<file path="src/rtl/scan_sequencer_if.sv">
// Control and decoder-drive bundle between a scan controller (master) and the scan_sequencer (slave).
// The master drives mode/step/load/blank; the slave returns the registered decoder drive and wrap pulse.
interface scan_sequencer_if;
   logic       run;
   logic       dir;
   logic       bounce;
   logic       step;
   logic       load;
   logic [2:0] load_val;
   logic       blank;
   logic       e;
   logic       a;
   logic       b;
   logic       c;
   logic       wrap;

   modport master (
      output run, dir, bounce, step, load, load_val, blank,
      input  e, a, b, c, wrap
   );

   modport slave (
      input  run, dir, bounce, step, load, load_val, blank,
      output e, a, b, c, wrap
   );
endinterface

</file>
<file path="src/rtl/scan_sequencer.sv">
// Sequential front end for a 3-to-8 decoder: steps a 3-bit index up/down/ping-pong from a
// prescaler or a single-step edge, with synchronous load and registered enable blanking.
//
// Direction state:
//   state    | meaning
//   DIR_UP   | next advance increments idx (ping-pong turns around at 7)
//   DIR_DOWN | next advance decrements idx (ping-pong turns around at 0)
module scan_sequencer #(
   parameter int unsigned DIV = 4
) (
   input  logic              clk,
   input  logic              rst_n,
   scan_sequencer_if.slave   bus
);

   localparam int unsigned   CW      = (DIV <= 2) ? 1 : $clog2(DIV);
   localparam logic [CW-1:0] CNT_MAX = CW'(DIV - 1);

   typedef enum logic {
      DIR_UP   = 1'b0,
      DIR_DOWN = 1'b1
   } dir_e;

   dir_e          dirst_q, dirst_d;
   logic [2:0]    idx_q,   idx_d;
   logic [CW-1:0] cnt_q,   cnt_d;
   logic          step_q;
   logic          e_q,     e_d;
   logic          wrap_q,  wrap_d;
   logic          tick;
   logic          srise;
   logic          adv;

   always_ff @(posedge clk or negedge rst_n) begin
      if (!rst_n) begin
         dirst_q <= DIR_UP;
         idx_q   <= 3'd0;
         cnt_q   <= '0;
         step_q  <= 1'b0;
         e_q     <= 1'b0;
         wrap_q  <= 1'b0;
      end else begin
         dirst_q <= dirst_d;
         idx_q   <= idx_d;
         cnt_q   <= cnt_d;
         step_q  <= bus.step;
         e_q     <= e_d;
         wrap_q  <= wrap_d;
      end
   end

   always_comb begin
      dirst_d = dirst_q;
      idx_d   = idx_q;
      cnt_d   = '0;
      wrap_d  = 1'b0;
      e_d     = ~bus.blank;
      tick    = 1'b0;

      // Halting clears the count so a later run always starts a full period.
      if (bus.run) begin
         tick  = (cnt_q == CNT_MAX);
         cnt_d = tick ? '0 : cnt_q + CW'(1);
      end

      srise = bus.step & ~step_q;
      adv   = tick | (srise & ~bus.run);

      if (bus.load) begin
         idx_d   = bus.load_val;
         cnt_d   = '0;
         dirst_d = dir_e'(bus.dir);
      end else if (!bus.bounce) begin
         dirst_d = dir_e'(bus.dir);
         if (adv) begin
            if (bus.dir == 1'b0) begin
               idx_d  = idx_q + 3'd1;
               wrap_d = (idx_q == 3'd7);
            end else begin
               idx_d  = idx_q - 3'd1;
               wrap_d = (idx_q == 3'd0);
            end
         end
      end else if (adv) begin
         unique case (dirst_q)
            DIR_UP: begin
               if (idx_q == 3'd7) begin
                  idx_d   = 3'd6;
                  dirst_d = DIR_DOWN;
                  wrap_d  = 1'b1;
               end else begin
                  idx_d   = idx_q + 3'd1;
               end
            end
            DIR_DOWN: begin
               if (idx_q == 3'd0) begin
                  idx_d   = 3'd1;
                  dirst_d = DIR_UP;
                  wrap_d  = 1'b1;
               end else begin
                  idx_d   = idx_q - 3'd1;
               end
            end
            default: begin
               dirst_d = DIR_UP;
            end
         endcase
      end
   end

   assign bus.e    = e_q;
   assign bus.a    = idx_q[2];
   assign bus.b    = idx_q[1];
   assign bus.c    = idx_q[0];
   assign bus.wrap = wrap_q;

endmodule
</file>
<file path="src/flat_wrapper.sv">
// flat-port wrapper written by rule: the top's interface ports become plain ports
module scan_sequencer_flat 
#(
   parameter int unsigned DIV = 4
)
  (clk, rst_n, bus_run, bus_dir, bus_bounce, bus_step, bus_load, bus_load_val, bus_blank, bus_e, bus_a, bus_b, bus_c, bus_wrap);
  scan_sequencer_if bus_i ();
  input  logic clk;
  input  logic rst_n;
  input wire logic [$bits(bus_i.run)-1:0] bus_run;
  input wire logic [$bits(bus_i.dir)-1:0] bus_dir;
  input wire logic [$bits(bus_i.bounce)-1:0] bus_bounce;
  input wire logic [$bits(bus_i.step)-1:0] bus_step;
  input wire logic [$bits(bus_i.load)-1:0] bus_load;
  input wire logic [$bits(bus_i.load_val)-1:0] bus_load_val;
  input wire logic [$bits(bus_i.blank)-1:0] bus_blank;
  output wire logic [$bits(bus_i.e)-1:0] bus_e;
  output wire logic [$bits(bus_i.a)-1:0] bus_a;
  output wire logic [$bits(bus_i.b)-1:0] bus_b;
  output wire logic [$bits(bus_i.c)-1:0] bus_c;
  output wire logic [$bits(bus_i.wrap)-1:0] bus_wrap;
  assign bus_i.run = bus_run;
  assign bus_i.dir = bus_dir;
  assign bus_i.bounce = bus_bounce;
  assign bus_i.step = bus_step;
  assign bus_i.load = bus_load;
  assign bus_i.load_val = bus_load_val;
  assign bus_i.blank = bus_blank;
  assign bus_e = bus_i.e;
  assign bus_a = bus_i.a;
  assign bus_b = bus_i.b;
  assign bus_c = bus_i.c;
  assign bus_wrap = bus_i.wrap;
  scan_sequencer #(.DIV(DIV)) u_core (.clk(clk), .rst_n(rst_n), .bus(bus_i));
endmodule
</file>
<file path="config.mk">
export PLATFORM = ihp-sg13g2
export DESIGN_NAME = scan_sequencer_flat
export DESIGN_NICKNAME = d
export VERILOG_FILES = /design/src/rtl/scan_sequencer_if.sv /design/src/rtl/scan_sequencer.sv /design/src/flat_wrapper.sv
export SDC_FILE = /design/constraint.sdc
export NUM_CORES = 1
export LEC_CHECK = 0
export BUFFER_PORTS_ARGS = -buffer_cell sg13g2_buf_1
export CELL_PAD_IN_SITES_DETAIL_PLACEMENT = 0
export CELL_PAD_IN_SITES_GLOBAL_PLACEMENT = 1
export CORE_AREA = 30 30 93 96
export CTS_CLUSTER_DIAMETER = 50
export DETAILED_ROUTE_END_ITERATION = 7
export DIE_AREA = 0 0 123 126
export PLACE_DENSITY = 0.59
export SYNTH_ARGS = -nofsm -noshare
export SYNTH_HDL_FRONTEND = slang
export SYNTH_SLANG_ARGS = --single-unit
</file>
<file path="constraint.sdc">
create_clock -name clk -period 2.45 [get_ports clk]
set_input_delay 0.1225 -clock clk [delete_from_list [all_inputs] [get_ports clk]]
set_output_delay 0.1225 -clock clk [all_outputs]
set_load 0.05 [all_outputs]
</file>
<file path="ihp-sg13g2_excerpts/config.mk">
# Excerpt of ihp-sg13g2/config.mk
# A value set with ?= is a default, which the design's own settings replace.
export DONT_USE_CELLS += \
sg13g2_lgcp_1 \
sg13g2_sighold \
sg13g2_slgcp_1 \
sg13g2_dfrbp_2
export MIN_ROUTING_LAYER    ?= Metal2
export MAX_ROUTING_LAYER    ?= Metal5
</file>
<file path="ihp-sg13g2_excerpts/tech.lef">
# Excerpt of ihp-sg13g2/lef/sg13g2_tech.lef
LAYER Metal2
  TYPE ROUTING ;
  DIRECTION VERTICAL ;
  PITCH 0.48 ;
  WIDTH 0.20 ;
END Metal2
LAYER Metal3
  TYPE ROUTING ;
  DIRECTION HORIZONTAL ;
  PITCH 0.42 ;
  WIDTH 0.20 ;
END Metal3
LAYER Metal4
  TYPE ROUTING ;
  DIRECTION VERTICAL ;
  PITCH 0.48 ;
  WIDTH 0.20 ;
END Metal4
LAYER Metal5
  TYPE ROUTING ;
  DIRECTION HORIZONTAL ;
  PITCH 0.42 ;
  WIDTH 0.20 ;
END Metal5
# Excerpt of ihp-sg13g2/lef/sg13g2_stdcell.lef
SITE CoreSite
  CLASS CORE ;
  SIZE 0.48 BY 3.78 ;
END CoreSite
</file>
<file path="ihp-sg13g2_excerpts/setRC.tcl">
# Excerpt of ihp-sg13g2/setRC.tcl
# kohm/um and pF/um, for estimates until the routed wires are extracted.
set_layer_rc -layer Metal2 -resistance 2.53519E-03 -capacitance 1.69121E-04
set_layer_rc -layer Metal3 -resistance 1.54329E-03 -capacitance 1.82832E-04
set_layer_rc -layer Metal4 -resistance 6.31424E-04 -capacitance 1.66454E-04
set_layer_rc -layer Metal5 -resistance 6.84051E-04 -capacitance 8.57431E-05
set_wire_rc -signal -resistance 2.07259E-03 -capacitance 1.73072E-04
set_wire_rc -clock -resistance 2.48603E-03 -capacitance 1.44812E-04
</file>
<file path="ihp-sg13g2_excerpts/cells.lib">
/* Excerpt of the cell library that the flow read, with its values unchanged. Cells: for some kinds
   of gate, the type with the most instances after synthesis of the first run. It also covers part
   of the worst setup path after layout of the first run. Delay tables are given for some arcs of
   that path. Where several tables fit an arc's edges, the slowest sets its delay; tables that set
   no delay on this path are left out. Everything else is left out. */
/* ihp-sg13g2/lib/sg13g2_stdcell_typ_1p20V_25C.lib */
library (sg13g2_stdcell_typ_1p20V_25C) {
  delay_model : table_lookup;
  capacitive_load_unit (1,pf);
  leakage_power_unit : "1pW";
  time_unit : "1ns";
  voltage_unit : "1V";
  nom_temperature : 25;
  nom_voltage : 1.2;
  operating_conditions (sg13g2_stdcell_typ_1p20V_25C) {
    process : 1;
    temperature : 25;
    voltage : 1.2;
  }
  lu_table_template (TIMING_DELAY_7x7ds1) {
    variable_1 : input_net_transition;
    variable_2 : total_output_net_capacitance;
  }
  cell (sg13g2_dfrbpq_1) {
    area : 48.9888;
    cell_leakage_power : 510.516;
    pin (Q) {
      direction : "output";
      function : "IQ";
    }
    pin (CLK) {
      direction : "input";
      capacitance : 0.00276968;
    }
    pin (D) {
      direction : "input";
      capacitance : 0.00141962;
    }
    pin (RESET_B) {
      direction : "input";
      capacitance : 0.00508666;
    }
    ff (IQ,IQN) {
      clear : "RESET_B'";
      clocked_on : "CLK";
      next_state : "D";
    }
  }
  cell (sg13g2_inv_1) {
    area : 5.4432;
    cell_leakage_power : 63.0032;
    pin (Y) {
      direction : "output";
      function : "!(A)";
    }
    pin (A) {
      direction : "input";
      capacitance : 0.00286745;
    }
  }
  cell (sg13g2_mux2_1) {
    area : 18.144;
    pin (X) {
      direction : "output";
      function : "(!S*A0)+(S*A1)";
      timing () {
        related_pin : "S";
        timing_sense : negative_unate;
        timing_type : combinational;
        when : "(A0 * !A1)";
        cell_fall (TIMING_DELAY_7x7ds1) {
          index_1 ("0.0186, 0.0966, 0.174, 0.3294, 0.6408, 1.263, 2.5074");
          index_2 ("0.001, 0.0234, 0.039, 0.0648, 0.108, 0.18, 0.3");
          values ( \
            "0.138607, 0.204684, 0.240811, 0.299048, 0.395457, 0.555442, 0.821987", \
            "0.171992, 0.237997, 0.274246, 0.332492, 0.428918, 0.58914, 0.855724", \
            "0.193266, 0.259153, 0.295551, 0.353757, 0.450214, 0.610351, 0.876965", \
            "0.223782, 0.289763, 0.326061, 0.384371, 0.480781, 0.640974, 0.90745", \
            "0.268417, 0.334422, 0.370815, 0.429111, 0.525507, 0.685743, 0.952196", \
            "0.330238, 0.396961, 0.433315, 0.491585, 0.588106, 0.748273, 1.01484", \
            "0.412935, 0.481315, 0.517845, 0.576458, 0.672935, 0.833431, 1.0999" \
          );
        }
      }
    }
    pin (A0) {
      direction : "input";
      capacitance : 0.00278055;
    }
    pin (A1) {
      direction : "input";
      capacitance : 0.00288461;
    }
    pin (S) {
      direction : "input";
      capacitance : 0.00505031;
    }
  }
  cell (sg13g2_nor2_1) {
    area : 7.2576;
    cell_leakage_power : 82.9235;
    pin (Y) {
      direction : "output";
      function : "!(A+B)";
    }
    pin (A) {
      direction : "input";
      capacitance : 0.00304068;
    }
    pin (B) {
      direction : "input";
      capacitance : 0.00291906;
    }
  }
  cell (sg13g2_o21ai_1) {
    area : 9.072;
    cell_leakage_power : 126.64;
    pin (Y) {
      direction : "output";
      function : "!((A1+A2)*B1)";
      timing () {
        related_pin : "A1";
        timing_sense : negative_unate;
        timing_type : combinational;
        cell_rise (TIMING_DELAY_7x7ds1) {
          index_1 ("0.0186, 0.0966, 0.174, 0.3294, 0.6408, 1.263, 2.5074");
          index_2 ("0.001, 0.0234, 0.039, 0.0648, 0.108, 0.18, 0.3");
          values ( \
            "0.0668415, 0.223627, 0.330984, 0.508018, 0.804765, 1.29807, 2.12143", \
            "0.0953483, 0.256032, 0.363672, 0.540956, 0.837477, 1.33134, 2.15476", \
            "0.113884, 0.283765, 0.391799, 0.569293, 0.86581, 1.36012, 2.18272", \
            "0.14018, 0.334521, 0.447091, 0.626565, 0.923634, 1.41808, 2.24234", \
            "0.177062, 0.419033, 0.545726, 0.737104, 1.04045, 1.5361, 2.35958", \
            "0.230108, 0.545586, 0.69841, 0.92049, 1.25197, 1.76604, 2.59242", \
            "0.311662, 0.729801, 0.929623, 1.20332, 1.59581, 2.17108, 3.04503" \
          );
        }
      }
    }
    pin (A1) {
      direction : "input";
      capacitance : 0.00337155;
    }
    pin (A2) {
      direction : "input";
      capacitance : 0.0033406;
    }
    pin (B1) {
      direction : "input";
      capacitance : 0.00320963;
    }
  }
  cell (sg13g2_or2_1) {
    area : 9.072;
    pin (X) {
      direction : "output";
      function : "(A+B)";
      timing () {
        related_pin : "A";
        timing_sense : positive_unate;
        timing_type : combinational;
        cell_fall (TIMING_DELAY_7x7ds1) {
          index_1 ("0.0186, 0.0966, 0.174, 0.3294, 0.6408, 1.263, 2.5074");
          index_2 ("0.001, 0.0234, 0.039, 0.0648, 0.108, 0.18, 0.3");
          values ( \
            "0.0927283, 0.157376, 0.193404, 0.251186, 0.347438, 0.507274, 0.773598", \
            "0.122088, 0.187558, 0.223618, 0.281505, 0.377676, 0.537585, 0.803749", \
            "0.142595, 0.209748, 0.246085, 0.304107, 0.400403, 0.56034, 0.826462", \
            "0.172335, 0.242905, 0.279786, 0.338107, 0.434607, 0.594686, 0.861024", \
            "0.213307, 0.291009, 0.328787, 0.387454, 0.484162, 0.64445, 0.910705", \
            "0.26711, 0.357022, 0.396859, 0.456482, 0.553222, 0.713341, 0.979829", \
            "0.336375, 0.446058, 0.490839, 0.553883, 0.653295, 0.813734, 1.08136" \
          );
        }
      }
    }
    pin (A) {
      direction : "input";
      capacitance : 0.00246875;
    }
    pin (B) {
      direction : "input";
      capacitance : 0.00229712;
    }
  }
}
</file>
# ---- After elaboration in Yosys (flattened, before gate mapping)
# Index checks and enable logic that the tools add are counted.
dict set report totals {
  reg_bits 9
  input_bits 11
  out_inout_bits 5
  wordCells 46
}
dict set report classes {
  n_addsub 3
  eq_ne 3
  mux 25
  n_bitwise 7
  n_reduce_logical 2
}
# operator count
set op_table {}
lappend op_table {{3-bit two-way mux} 7}
lappend op_table {{1-bit two-way mux} 12}
lappend op_table {{2-bit two-way mux} 3}
lappend op_table {{3-bit case mux with 2 select lines} 1}
lappend op_table {{1-bit inverter} 4}
lappend op_table {{1-bit case mux with 2 select lines} 2}
lappend op_table {{3-bit by 1-bit adder with 3-bit output, second input constant} 1}
lappend op_table {{3-bit == test, second input constant} 1}
lappend op_table {{3-bit logical NOT} 1}
lappend op_table {{3-bit by 1-bit != test with 1-bit output, second input constant} 1}
lappend op_table {{3-bit by 1-bit subtractor with 3-bit output, second input constant} 1}
lappend op_table {{2-bit by 1-bit adder with 2-bit output, second input constant} 1}
lappend op_table {{1-bit bitwise AND} 2}
lappend op_table {{2-bit == test, second input constant} 1}
lappend op_table {{2-bit nonzero test} 1}
lappend op_table {{1-bit OR} 1}

# ---- Depth between registers and ports, before layout
# Gate-level depths: netlist of the first run.
dict set report depth {
  word_depth 7
  depth_mapped 5
  depth_no_buf 4
}

# ---- Least setup slack after synthesis of the first run
# No wires, ideal clock.
dict set report synth_timing {
  path_type {reg2reg}
  startpoint {reg u_core.idx_q[0]}
  endpoint {reg u_core.idx_q[2]}
  setup_time_ps 127
  arrival_time_ps 925
  required_time_ps 2323
  setup_slack_ps 1398
  stages_incl_launch_ff 6
  n_path_buf 1
  period_less_slack_ps 1052
  path_cell_list {dfrbpq_1 buf_16 or2_1 o21ai_1 mux2_1 o21ai_1}
}
dict set report synth_between {
  elab_chain_cells 6
  word_cells_on_any_way 12
  classes_between {2 x add/sub; 1 x eq/ne; 8 x mux; 1 x reduce/logical}
}
# element line
set synth_lines {}
lappend synth_lines {{start, declared} scan_sequencer.sv:25} ;# logic [2:0] idx_q, idx_d;
lappend synth_lines {{start signal, assigned} scan_sequencer.sv:44} ;# idx_q <= idx_d;
lappend synth_lines {{3-bit by 1-bit subtractor with 3-bit output (tied with other cells)} {scan_sequencer.sv:80, scan_sequencer.sv:101}}
lappend synth_lines {{3-bit two-way mux, on equally long branches} {scan_sequencer.sv:96, scan_sequencer.sv:87}}
lappend synth_lines {{3-bit case mux with 2 select lines} scan_sequencer.sv:85} ;# unique case (dirst_q)
lappend synth_lines {{3-bit two-way mux} scan_sequencer.sv:84} ;# end else if (adv) begin
lappend synth_lines {{3-bit two-way mux (*)} scan_sequencer.sv:73} ;# end else if (!bus.bounce) begin
lappend synth_lines {{3-bit two-way mux (*)} scan_sequencer.sv:69} ;# if (bus.load) begin
# Every way passes the cells marked *; elsewhere a longest branch is shown, timed or not. The select of a mux whose other input is x is not followed.
# A chain may end at the register's enable or synchronous reset.

# ---- Worst setup path after layout of the first run
# Same ends and word-level chain as after synthesis.

# ---- The excerpt's cells in the synthesized netlist of the first run
# cell_type count total_area_um2
set synth_cell_usage {}
lappend synth_cell_usage {dfrbpq_1 9 440.9}
lappend synth_cell_usage {o21ai_1 6 54.4}
lappend synth_cell_usage {inv_1 6 32.7}
lappend synth_cell_usage {nor2_1 5 36.3}
lappend synth_cell_usage {mux2_1 3 54.4}
lappend synth_cell_usage {or2_1 2 18.1}
lappend synth_cell_usage {{other types (15)} 33 440.8}
lappend synth_cell_usage {{all cells} 64 1077.7}

# ---- Worst setup path after layout of the first run, arc by arc
# Extracted parasitics: loads include the wires, and delays are computed at the effective capacitance, not at the whole load.
dict set report layout_launch {
  path_type {reg2reg}
  launch_clock_arrival_ns 0.1589
}
# cell_type arc edge_in_out input_wire_delay_ns input_transition_ns load_pF arc_delay_ns t_out_ns
set layout_arcs {}
lappend layout_arcs {dfrbpq_1 {CLK to Q} {rise to fall} 0.0000 0.0586 0.0243 0.2303 0.3892}
lappend layout_arcs {buf_1 {A to X} {fall to fall} 0.0002 0.0802 0.0215 0.1300 0.5194}
lappend layout_arcs {or2_1 {A to X} {fall to fall} 0.0002 0.0752 0.0187 0.1655 0.6851}
lappend layout_arcs {o21ai_1 {A2 to Y} {fall to rise} 0.0001 0.0746 0.0064 0.1188 0.8041}
lappend layout_arcs {mux2_1 {S to X} {rise to fall} 0.0000 0.1025 0.0041 0.1826 0.9867}
lappend layout_arcs {o21ai_1 {A1 to Y} {fall to rise} 0.0000 0.0378 0.0024 0.0834 1.0701}
dict set report layout_capture {
  arrival_time_ns 1.0701
  required_time_ns 2.4864
  setup_slack_ns 1.4162
}

==> metrics.md, run 1 <==
| Metric | Value |
|---|---|
| Min Tclk post-route | 1030 ps |
| Sequential fraction of the synthesis area | 0.409 |
| Via total after detailed routing | between 400 and 500 |
| Clock sinks | 9 |
| # Post-CTS Setup Buffers | 0 |
| Largest net degree at the start of global routing | 9 |
| Height of the die | 126 um |
| Final Cycle Share | 0.422 |
| Global-route usage over all layers | 0.0193 |
| Peak Freq | 0.967 GHz |
| Yosys top cell area share | 0.409 |
| Req. time, crit path | ~2500 ps |
| Global-route wire length before repair | approximately 3.2 mm |
| I/O pin cnt | 16 |
| Share of layout cells above drive strength 1 | 0.0476 |
| Synth area leaders | dfrbpq_1 41%, buf_16 8.4%, mux2_1 5.1% |
| Gr ovfl total | 0 |
| Vias per cell | 5.85 |
| Area grow syn2layout | 6.57% |
| Clock root buffer | buf_2 |
| Synth cell types | 21 |
| Flop-to-flop setup slack | 1420 ps |
| Setup crit end kind | flop |
| CTS tree | done |
| RSZ-0062 raised after global routing | false |
| Die Footprint | 15,500 sq um |
| Initial Util | 0.269 |
| Max Cap Viol | 0 |
| Endpoints failing setup | 0 |
| Post-Synthesis Cell Area | 1080 sq um |
| Fin nets | 96 |
| Yosys top cell by area | dfrbpq_1 |
| Post-CTS Resized | 0 |
| Yosys reg bits | 9 |
| Worst skew pair latency | 160 ps |
| Outcome | completed |
| Fin area | 1150 sq um |
| # diodes | 0 |
| Max_slew headroom | 0.900 |
| Die width | ~120 um |
| FP Rows | 17 |
| Arr. time, crit path | 1070 ps |
| Depth of the CTS H-tree | 1 |
| Synthesized area per cell | between 15 and 20 sq um |
| Max-fanout violation count | 0 |
| Pleak | 180 nW |
| Worst-path fanout max | 6 |
| Post-Syn Instances | 64 |
| Drt total wl | 2.09 mm |
| Initial antenna violation count | 0 |
| Iteration-0 DRC Markers | 13 |
| Hold/Removal Path Class | input port to flop |
| Least-Margin Pin Slew | 251 ps |
| Port buffer count | 15 |
| Register clock-pin slew on the reported worst setup and hold paths | 60 ps |
| Syn_nets | 75 |
| Kind of critical path | flop to flop |
| Hold buffer count at cts | 0 |
| GP Congestion | 0.493 |
| Peak supply drop | roughly 0.0011 V |
| Filler cells | 288 |
| Per-cell routed wire length | around 25 um |
| Clock buffer depth | 2 |
| Max Slew Vio Count | 0 |
| Vias in the first global route | 532 |
| Drt first pass iters | 2 |
| Tap cells | 0 |
| Cell area power density | 290 nW/um^2 |
| Final TNS setup | 0 ps |
| DP Area | 1120 sq um |
| Fin Clk Skew | between 1.5 and 2 ps |
| CTS Buf Count | 3 |
| Yosys warns | 1 |
| CP startpoint kind | flop |
| Final Hold Fails | 0 |
| Core Footprint | approximately 4000 sq um |
| Post-route ant nets | 0 |
| DRC viols | 0 |
| Dpl hpwl | 1.75 mm |
state kept, by name (all words and copies together) (netlist names):
| name | flops |
|---|---|
| u_core.idx_q | 3 |
| u_core.cnt_q | 2 |
| u_core.dirst_q | 1 |
| u_core.bus.wrap | 1 |
| u_core.step_q | 1 |
| u_core.bus.e | 1 |
power breakdown:
part           switching, mW  internal (mW)
clock                 0.0336         0.0256
combinational         0.0370         0.0245
sequential           0.00597          0.206
total                 0.0765          0.256
cell usage after synthesis:
master	count
nand3b_1	2
and3_1	3
nor3_2	1
inv_1	6
buf_16	2
nor2b_1	3
o21ai_1	6
or3_1	2
a221oi_1	2
nor2_1	5
a21oi_1	2
nand2_1	4
or2_1	2
a21o_1	2
dfrbpq_1	9
a22oi_1	2
and4_1	1
mux2_1	3
xnor2_1	3
buf_2	1
nand3_1	3
placed cells by master (no fill, tap or decap):
master,Yosys,layout
buf_1,0,19
dfrbpq_1,9,9
inv_1,6,7
o21ai_1,6,6
nor2_1,5,5
nand2_1,4,4
nand3_1,3,3
mux2_1,3,3
nor2b_1,3,3
and3_1,3,3
xnor2_1,3,3
buf_2,1,3
or2_1,2,2
a21oi_1,2,2
a21o_1,2,2
a22oi_1,2,2
nand3b_1,2,2
a221oi_1,2,2
or3_1,2,2
nor3_2,1,1
and4_1,1,1
worst max-delay path, cell delays in order, from the launching register on:
cell	delay, ps
dfrbpq_1	230
buf_1	130
or2_1	170
o21ai_1	120
mux2_1	180
o21ai_1	80
metal layers:
layer / global-route usage / wire [um] / vias to the layer above
Metal1: - / - / 270
Metal2: 0.0457 / 1100 / 215
Metal3: 0.0329 / 970 / 6
Metal4: 0 / 20 / 0
Metal5: 0 / 0 / -
kinds of logic after synthesis:
kind of cell / after synthesis / share of synthesized area
AND/OR/NAND/NOR: 26 / 0.239
multiplexers: 3 / 0.0505
buffers and inverters: 9 / 0.123
XOR/XNOR: 3 / 0.0404
flip-flops: 9 / 0.409
AO/OA/AOI/OAI: 14 / 0.138
through the flow:
stage	instances	utilization	hold slack [ps]	power, mW	worst slack, ps
2_1_floorplan	64	-	155	0.273	1400
3_3_place_gp	80	0.278	216	0.278	1460
3_5_place_dp	80	0.278	217	0.277	1430
4_1_cts	84	0.286	40.4	0.336	1420
5_1_grt	84	0.286	36.8	0.349	1320
6_report	84	0.286	46.8	0.333	1420
worst paths after layout:
| kind | cells past startpoint | from | endpoint |
|---|---|---|---|
| min reg2reg | 1 | u_core.cnt_q[0] | u_core.cnt_q[0] |
| max reg2reg | 5 | u_core.idx_q[0] | u_core.idx_q[2] |
| min in group asynchronous | 1 | rst_n | u_core.cnt_q[0] |
| max | 5 | u_core.idx_q[0] | u_core.idx_q[2] |
| min | 1 | bus_step | u_core.step_q |
| max in group asynchronous | 2 | rst_n | u_core.idx_q[2] |
final cells by class:
type	instances	area (sq um)	share of cell area
Clock buffer	3	27.2	0.0237
Timing Repair Buffer	19	138	0.120
Sequential cell	9	441	0.384
Inverter	6	32.7	0.0284
Clock inverter	1	5.44	0.00474
Multi-Input combinational cell	46	504	0.439
(Power assumes the default switching activity.)
==> run 2: changes to the inputs <==
clock period = 1 ns   (was 2.45 ns; I/O delays follow)
==> run 2 against run 1 <==
Compared with the run above:
- via count increased by 1.8%
- global-route usage is essentially flat
- worst hold slack improved by 14 ps
- non-clock buffer count rose by 4
- sequential power grew 150%
- first-iteration DRC count rose by 38%
- critical path depth increased by 1
- register-to-register slack got worse by 1300 ps
- clock-buffer cell count stayed put
==> metrics.md, run 2 (synthesis results as in run 1) <==
| Metric | Value |
|---|---|
| Height of the die | 126 um (unchanged) |
| Max Slew Vio Count | 0 (unchanged) |
| Share of layout cells above drive strength 1 | 0.114 (was 0.0476) |
| Peak supply drop | 0.00189 V (was 0.00106 V) |
| Global-route usage over all layers | 0.0196 (was 0.0193) |
| Kind of critical path | input port to flop (was flop to flop) |
| Max incr delay on CP | 340 ps (was 230 ps) |
| Pint | 638 uW (was 256 uW) |
| Gr ovfl total | 0 (unchanged) |
| Pleak | 175 nW (was 180 nW) |
| Hold path cells | 3 (was 1) |
| Via total after detailed routing | 500 (was 491) |
| P_sw | 187 uW (was 76.5 uW) |
| CTS tree | done (unchanged) |
| Per-cell routed wire length | 23.8 um (was 24.9 um) |
| Drt first pass iters | 4 (was 2) |
| Worst-path fanout max | 3 (was 6) |
| GP Congestion | 0.476 (was 0.493) |
| Crit path depth | 6 (was 5) |
| Setup crit end kind | flop (unchanged) |
| I/O pin cnt | 16 (unchanged) |
| Clock buffer depth | 2 (unchanged) |
| Port buffer count | 15 (unchanged) |
| Register clock-pin slew on the reported worst setup and hold paths | 60 ps (about the same) |
| Iteration-0 DRC Markers | 18 (was 13) |
| Fin Clk Skew | 4.69 ps (was 1.56 ps) |
| Clock root buffer | buf_2 (unchanged) |
| Sw Ratio | 0.226 (was 0.230) |
| Final Cycle Share | 0.936 |
| CTS Buf Count | 3 (unchanged) |
| DRC viols | 0 (unchanged) |
| Tap cells | 0 (unchanged) |
| Commonest non-fill, non-tap cell in the layout | buf_1 (unchanged) |
| Critical-path cell list | dlygate4sd3_1 -> buf_1 -> nor2b_2 -> a21o_1 -> and4_1 -> a221oi_1 (was buf_1 -> or2_1 -> o21ai_1 -> mux2_1 -> o21ai_1) |
| Arr. time, crit path | 970 ps (was 1070 ps) |
| # diodes | 0 (unchanged) |
| Final setup margin | 64.1 ps (was 1420 ps) |
| Fin util | 0.302 (was 0.286) |
| Endpoints failing setup | 0 (unchanged) |
| Most flop-heavy register | u_core.idx_q (unchanged) |
| Max_slew headroom | 0.911 (was 0.900) |
| CP delay by family, top | buffers and inverters (was flip-flops) |
| Vias per cell | 5.68 (was 5.85) |
| Slowest CP cell | dlygate4sd3_1 (was dfrbpq_1) |
| Die Footprint | 15,500 sq um (unchanged) |
| Global-route wire length before repair | 3.29 mm (was 3.25 mm) |
| Critical R2R Capture | u_core.idx_q[2] (unchanged) |
| Final Hold Fails | 0 (unchanged) |
| Max FFs per register | 3 (unchanged) |
| Worst hold slack | 61.1 ps (was 46.8 ps) |
| CP startpoint kind | input port (was flop) |
| Filler cells | 291 (was 288) |
| Fin nets | 100 (was 96) |
| Depth of the CTS H-tree | 1 (unchanged) |
| Comb pwr share | 0.193 (was 0.185) |
| Worst skew pair latency | 160 ps (about the same) |
| Clock power frac | 0.171 (was 0.178) |
| Dpl hpwl | 1.70 mm (was 1.75 mm) |
| Vias in the first global route | 523 (was 532) |
| Setup crit end | u_core.idx_q[1] (was u_core.idx_q[2]) |
| Min Tclk post-route | 936 ps |
| Core Footprint | 4010 sq um (unchanged) |
| Cell area power density | 681 nW/um^2 (was 290 nW/um^2) |
| Drt total wl | 2.09 mm (about the same) |
| Initial antenna violation count | 0 (unchanged) |
| FP Rows | 17 (unchanged) |
| RSZ-0062 raised after global routing | false (unchanged) |
| Initial Util | 0.269 (unchanged) |
| Clock sinks | 9 (unchanged) |
| Least-Margin Pin Slew | 223 ps (was 251 ps) |
| Post-route ant nets | 0 (unchanged) |
| Worst Setup SP | bus_step (was u_core.idx_q[0]) |
| Hold/Removal Path Class | input port to flop (unchanged) |
| Largest registers | u_core.idx_q x3, u_core.cnt_q x2 (unchanged) |
| Commonest cells after routing, fill and taps aside | 19 x buf_1, 7 x inv_1, 7 x dfrbpq_1, 6 x o21ai_1 (was 19 x buf_1, 9 x dfrbpq_1, 7 x inv_1, 6 x o21ai_1, 5 x nor2_1) |
| Outcome | completed (unchanged) |
| Die width | 123 um (unchanged) |
| Seq pwr share | 0.636 (was 0.637) |
| Total power draw | 825 uW (was 333 uW) |
| Flop-to-flop setup slack | 100 ps (was 1420 ps) |
| Area grow syn2layout | 12.5% (was 6.57%) |
| Worst r2r path cells | 5 (unchanged) |
| Worst R2R Start | u_core.idx_q[1] (was u_core.idx_q[0]) |
| Max Cap Viol | 0 (unchanged) |
| Largest net degree at the start of global routing | 8 (was 9) |
| Final TNS setup | 0 ps (unchanged) |
| Worst Path Buf+Inv | 2 (was 1) |
| Worst Setup Slack post-DPL | 136 ps (was 1430 ps) |
| Peak Freq | about 1.1 GHz |
| Max-fanout violation count | 0 (unchanged) |
| Req. time, crit path | 1040 ps (was 2490 ps) |
[run 2: changes by cell type in the layout (fill, tap and decap cells not counted)]
cell,delta
a21oi_1,-1
dfrbpq_2,+2
dfrbpq_1,-2
dlygate4sd3_1,+2
buf_2,+2
nor2b_2,+1
nor2b_1,-1
a21oi_2,+1
[run 2: cell type report]
| class | count | area (sq um) | area share |
|---|---|---|---|
| Clock buffer | 3 | 27.2 | 0.0225 |
| Multi-Input combinational cell | 46 | 513 | 0.424 |
| Timing Repair Buffer | 23 | 189 | 0.156 |
| Inverter | 6 | 32.7 | 0.0269 |
| Clock inverter | 1 | 5.44 | 0.00449 |
| Sequential cell | 9 | 445 | 0.367 |
[run 2: power groups by stage]
stage / Combinational [mW] / Sequential [mW] / Clock [mW]
floorplan: 0.119 / 0.553 / 0
global placement: 0.156 / 0.531 / 0
detailed placement: 0.153 / 0.532 / 0
CTS: 0.159 / 0.524 / 0.153
global route: 0.175 / 0.526 / 0.161
finish: 0.159 / 0.525 / 0.141
[run 2: worst min-delay path by stage]
stage | start | end | slack [ps]
3_3_place_gp | bus_step | u_core.step_q | 140
2_1_floorplan | bus_step | u_core.step_q | 80
3_5_place_dp | bus_step | u_core.step_q | 150
6_report | bus_load_val[1] | u_core.idx_q[1] | 60
4_1_cts | bus_load_val[1] | u_core.idx_q[1] | 60
5_1_grt | bus_load_val[0] | u_core.idx_q[0] | 70
[run 2: worst min-delay path, delay by kind of cell]
kind                   cells  cell delay, ps
AOI/OAI and AO/OA          1              40
buffers and inverters      1              50
and+or+nand+nor            1              50
[run 2: routing by layer]
| layer | vias to the layer above | routed length [um] | GRT usage | part of all wire |
|---|---|---|---|---|
| Metal3 | 10 | 827 | 0.0254 | 0.40 |
| Metal4 | 0 | 51 | 0 | 0.024 |
| Metal2 | 212 | 1210 | 0.0571 | 0.58 |
| Metal1 | 278 | - | - | - |
| Metal5 | - | 0 | 0 | 0 |
[run 2: repair_timing]
action	4_1_cts	5_1_grt
endpoints found under the hold margin	2	0
setup endpoints to repair	0	2
hold buffers	2	0
resized for setup	0	2
setup buffers	0	1
[run 2: per-stage QoR]
stage	std cells	instance area, sq um
after global routing	88	1210
final	88	1210
after detailed placement	81	1130
after CTS	87	1200
after floorplan	64	1080
after global placement	81	1130
==> run 3: changes to the inputs <==
--- a/constraint.sdc
+++ b/constraint.sdc
@@ -3,2 +3,2 @@
 set_output_delay 0.05 -clock clk [all_outputs]
-set_load 0.05 [all_outputs]
+set_load 0.02 [all_outputs]
==> run 3 against run 2 <==
Compared with the run above:
- non-clock buffer count is the same
- largest power group unchanged
- critical path depth is 1 lower
- sequential share of layout area is 0.24 points higher
- die area unchanged
- final area fell by 1.0%
- via count decreased by 4.0%
==> metrics.md, run 3 (synthesis results as in run 1) <==
| Metric | Value |
|---|---|
| Outcome | completed (unchanged) |
| CP startpoint kind | flop (was input port) |
| Worst-path fanout max | 6 (was 3) |
| Iteration-0 DRC Markers | 16 (was 18) |
| Via total after detailed routing | 480 (was 500) |
| Max Slew Vio Count | 0 (unchanged) |
| Tap cells | 0 (unchanged) |
| Largest registers | u_core.idx_q x3, u_core.cnt_q x2 (unchanged) |
| Core Footprint | 4010 sq um (unchanged) |
| Min Tclk post-route | 911 ps (was 936 ps) |
| Setup crit end kind | flop (unchanged) |
| Clock root buffer | buf_2 (unchanged) |
| Arr. time, crit path | 940 ps (was 970 ps) |
| Initial antenna violation count | 0 (unchanged) |
| Max_slew headroom | 0.898 (was 0.911) |
| Register clock-pin slew on the reported worst setup and hold paths | 50 ps (was 60 ps) |
| Global-route wire length before repair | 3.51 mm (was 3.29 mm) |
| Vias in the first global route | 532 (was 523) |
| Req. time, crit path | 1030 ps (was 1040 ps) |
| Gr ovfl total | 0 (unchanged) |
| Max-fanout violation count | 0 (unchanged) |
| RSZ-0062 raised after global routing | false (unchanged) |
| CTS Buf Count | 3 (unchanged) |
| Commonest cells after routing, fill and taps aside | 21 x buf_1, 8 x dfrbpq_1, 7 x inv_1, 6 x o21ai_1, 5 x nor2_1 (was 19 x buf_1, 7 x inv_1, 7 x dfrbpq_1, 6 x o21ai_1) |
| Fin Clk Skew | 2.84 ps (was 4.69 ps) |
| Peak Freq | 1.10 GHz (was 1.07 GHz) |
| Pleak | 177 nW (was 175 nW) |
| Final Cycle Share | 0.911 (was 0.936) |
| Cell area power density | 672 nW/um^2 (was 681 nW/um^2) |
| Least-Margin Pin Slew | 255 ps (was 223 ps) |
| Global-route usage over all layers | 0.0209 (was 0.0196) |
| Kind of critical path | flop to flop (was input port to flop) |
| I/O pin cnt | 16 (unchanged) |
| CTS tree | done (unchanged) |
| DRC viols | 0 (unchanged) |
| # diodes | 0 (unchanged) |
| Worst skew pair latency | 160 ps (about the same) |
| Fin nets | 100 (unchanged) |
| Share of layout cells above drive strength 1 | 0.0682 (was 0.114) |
| Hold/Removal Path Class | input port to flop (unchanged) |
| Area grow syn2layout | 11.3% (was 12.5%) |
| Vias per cell | 5.45 (was 5.68) |
| Dpl hpwl | 1.83 mm (was 1.70 mm) |
| Drt first pass iters | 4 (unchanged) |
| Height of the die | 126 um (unchanged) |
| Most flop-heavy register | u_core.idx_q (unchanged) |
| Metal4 wire len | 0 um (was 51 um) |
| Die Footprint | 15,500 sq um (unchanged) |
| Worst hold slack | 44.2 ps (was 61.1 ps) |
| Initial Util | 0.269 (unchanged) |
| Peak supply drop | 0.00326 V (was 0.00189 V) |
| Routed length on Metal3 | 1.03 mm (was 827 um) |
| Routed length on Metal2 | 1.20 mm (was 1.21 mm) |
| Per-cell routed wire length | 25.3 um (was 23.8 um) |
| Clock sinks | 9 (unchanged) |
| Port buffer count | 15 (unchanged) |
| Endpoints failing setup | 0 (unchanged) |
| Clock buffer depth | 2 (unchanged) |
| Final TNS setup | 0 ps (unchanged) |
| Commonest non-fill, non-tap cell in the layout | buf_1 (unchanged) |
| Die width | 123 um (unchanged) |
| Depth of the CTS H-tree | 1 (unchanged) |
| Post-route ant nets | 0 (unchanged) |
| FP Rows | 17 (unchanged) |
| GP Congestion | 0.499 (was 0.476) |
| Final Hold Fails | 0 (unchanged) |
| Drt total wl | 2.22 mm (was 2.09 mm) |
| Max FFs per register | 3 (unchanged) |
| Largest net degree at the start of global routing | 9 (was 8) |
| Max Cap Viol | 0 (unchanged) |
-- run 3: per-stage QoR --
step / worst slack, ps / std cells / total power, mW / utilization / instance area [sq um]
floorplan: 41.7 / 64 / 0.652 / - / 1080
global placement: 87.8 / 82 / 0.666 / 0.282 / 1130
detailed placement: 69.5 / 82 / 0.667 / 0.282 / 1130
CTS: 44.4 / 88 / 0.816 / 0.298 / 1200
global route: 8.41 / 88 / 0.848 / 0.299 / 1200
finish: 88.8 / 88 / 0.806 / 0.299 / 1200
-- run 3: path summary, 6_finish.rpt --
kind                                   endpoint  depth (start not counted)  slack [ps]       startpoint
worst max-delay path            u_core.idx_q[2]                          5          90  u_core.idx_q[0]
worst min-delay path            u_core.idx_q[0]                          3          40  bus_load_val[0]
worst max register to register  u_core.idx_q[2]                          5          90  u_core.idx_q[0]
worst min register to register  u_core.cnt_q[0]                          1         290  u_core.cnt_q[0]
max in group asynchronous       u_core.idx_q[2]                          2         640            rst_n
min in group asynchronous         u_core.step_q                          1          60            rst_n
-- run 3: critical path: stages (launching register included) --
cell and delay (ps):
dfrbpq_1 200, buf_1 130, nand3b_1 110, o21ai_1 70, mux2_1 180, o21ai_1 90
-- run 3: cell type report --
type	instances	area (sq um)
fillers	282	2810
multi-input cells	46	506
flip-flops and latches	9	443
repair buffers	23	185
inverters	6	32.7
clock buffers	3	27.2
clock inverters	1	5.44
-- run 3: what timing repair did --
item	CTS	global route
hold buffers	2	0
resized for setup	0	2
setup buffers	0	0
hold endpoints to repair	2	0
endpoints found under the setup margin	0	1
-- run 3: layer usage --
| layer | part of all wire | global-route usage | up-vias |
|---|---|---|---|
| Metal5 | 0 | 0 | - |
| Metal4 | 0 | 0 | 0 |
| Metal3 | 0.46 | 0.0322 | 0 |
| Metal2 | 0.54 | 0.0541 | 203 |
| Metal1 | - | - | 277 |
-- run 3: power breakdown --
group          switching [mW]  internal [mW]  total, mW
combinational          0.0755         0.0670      0.142
clock                  0.0790         0.0626      0.142
sequential             0.0157          0.507      0.522
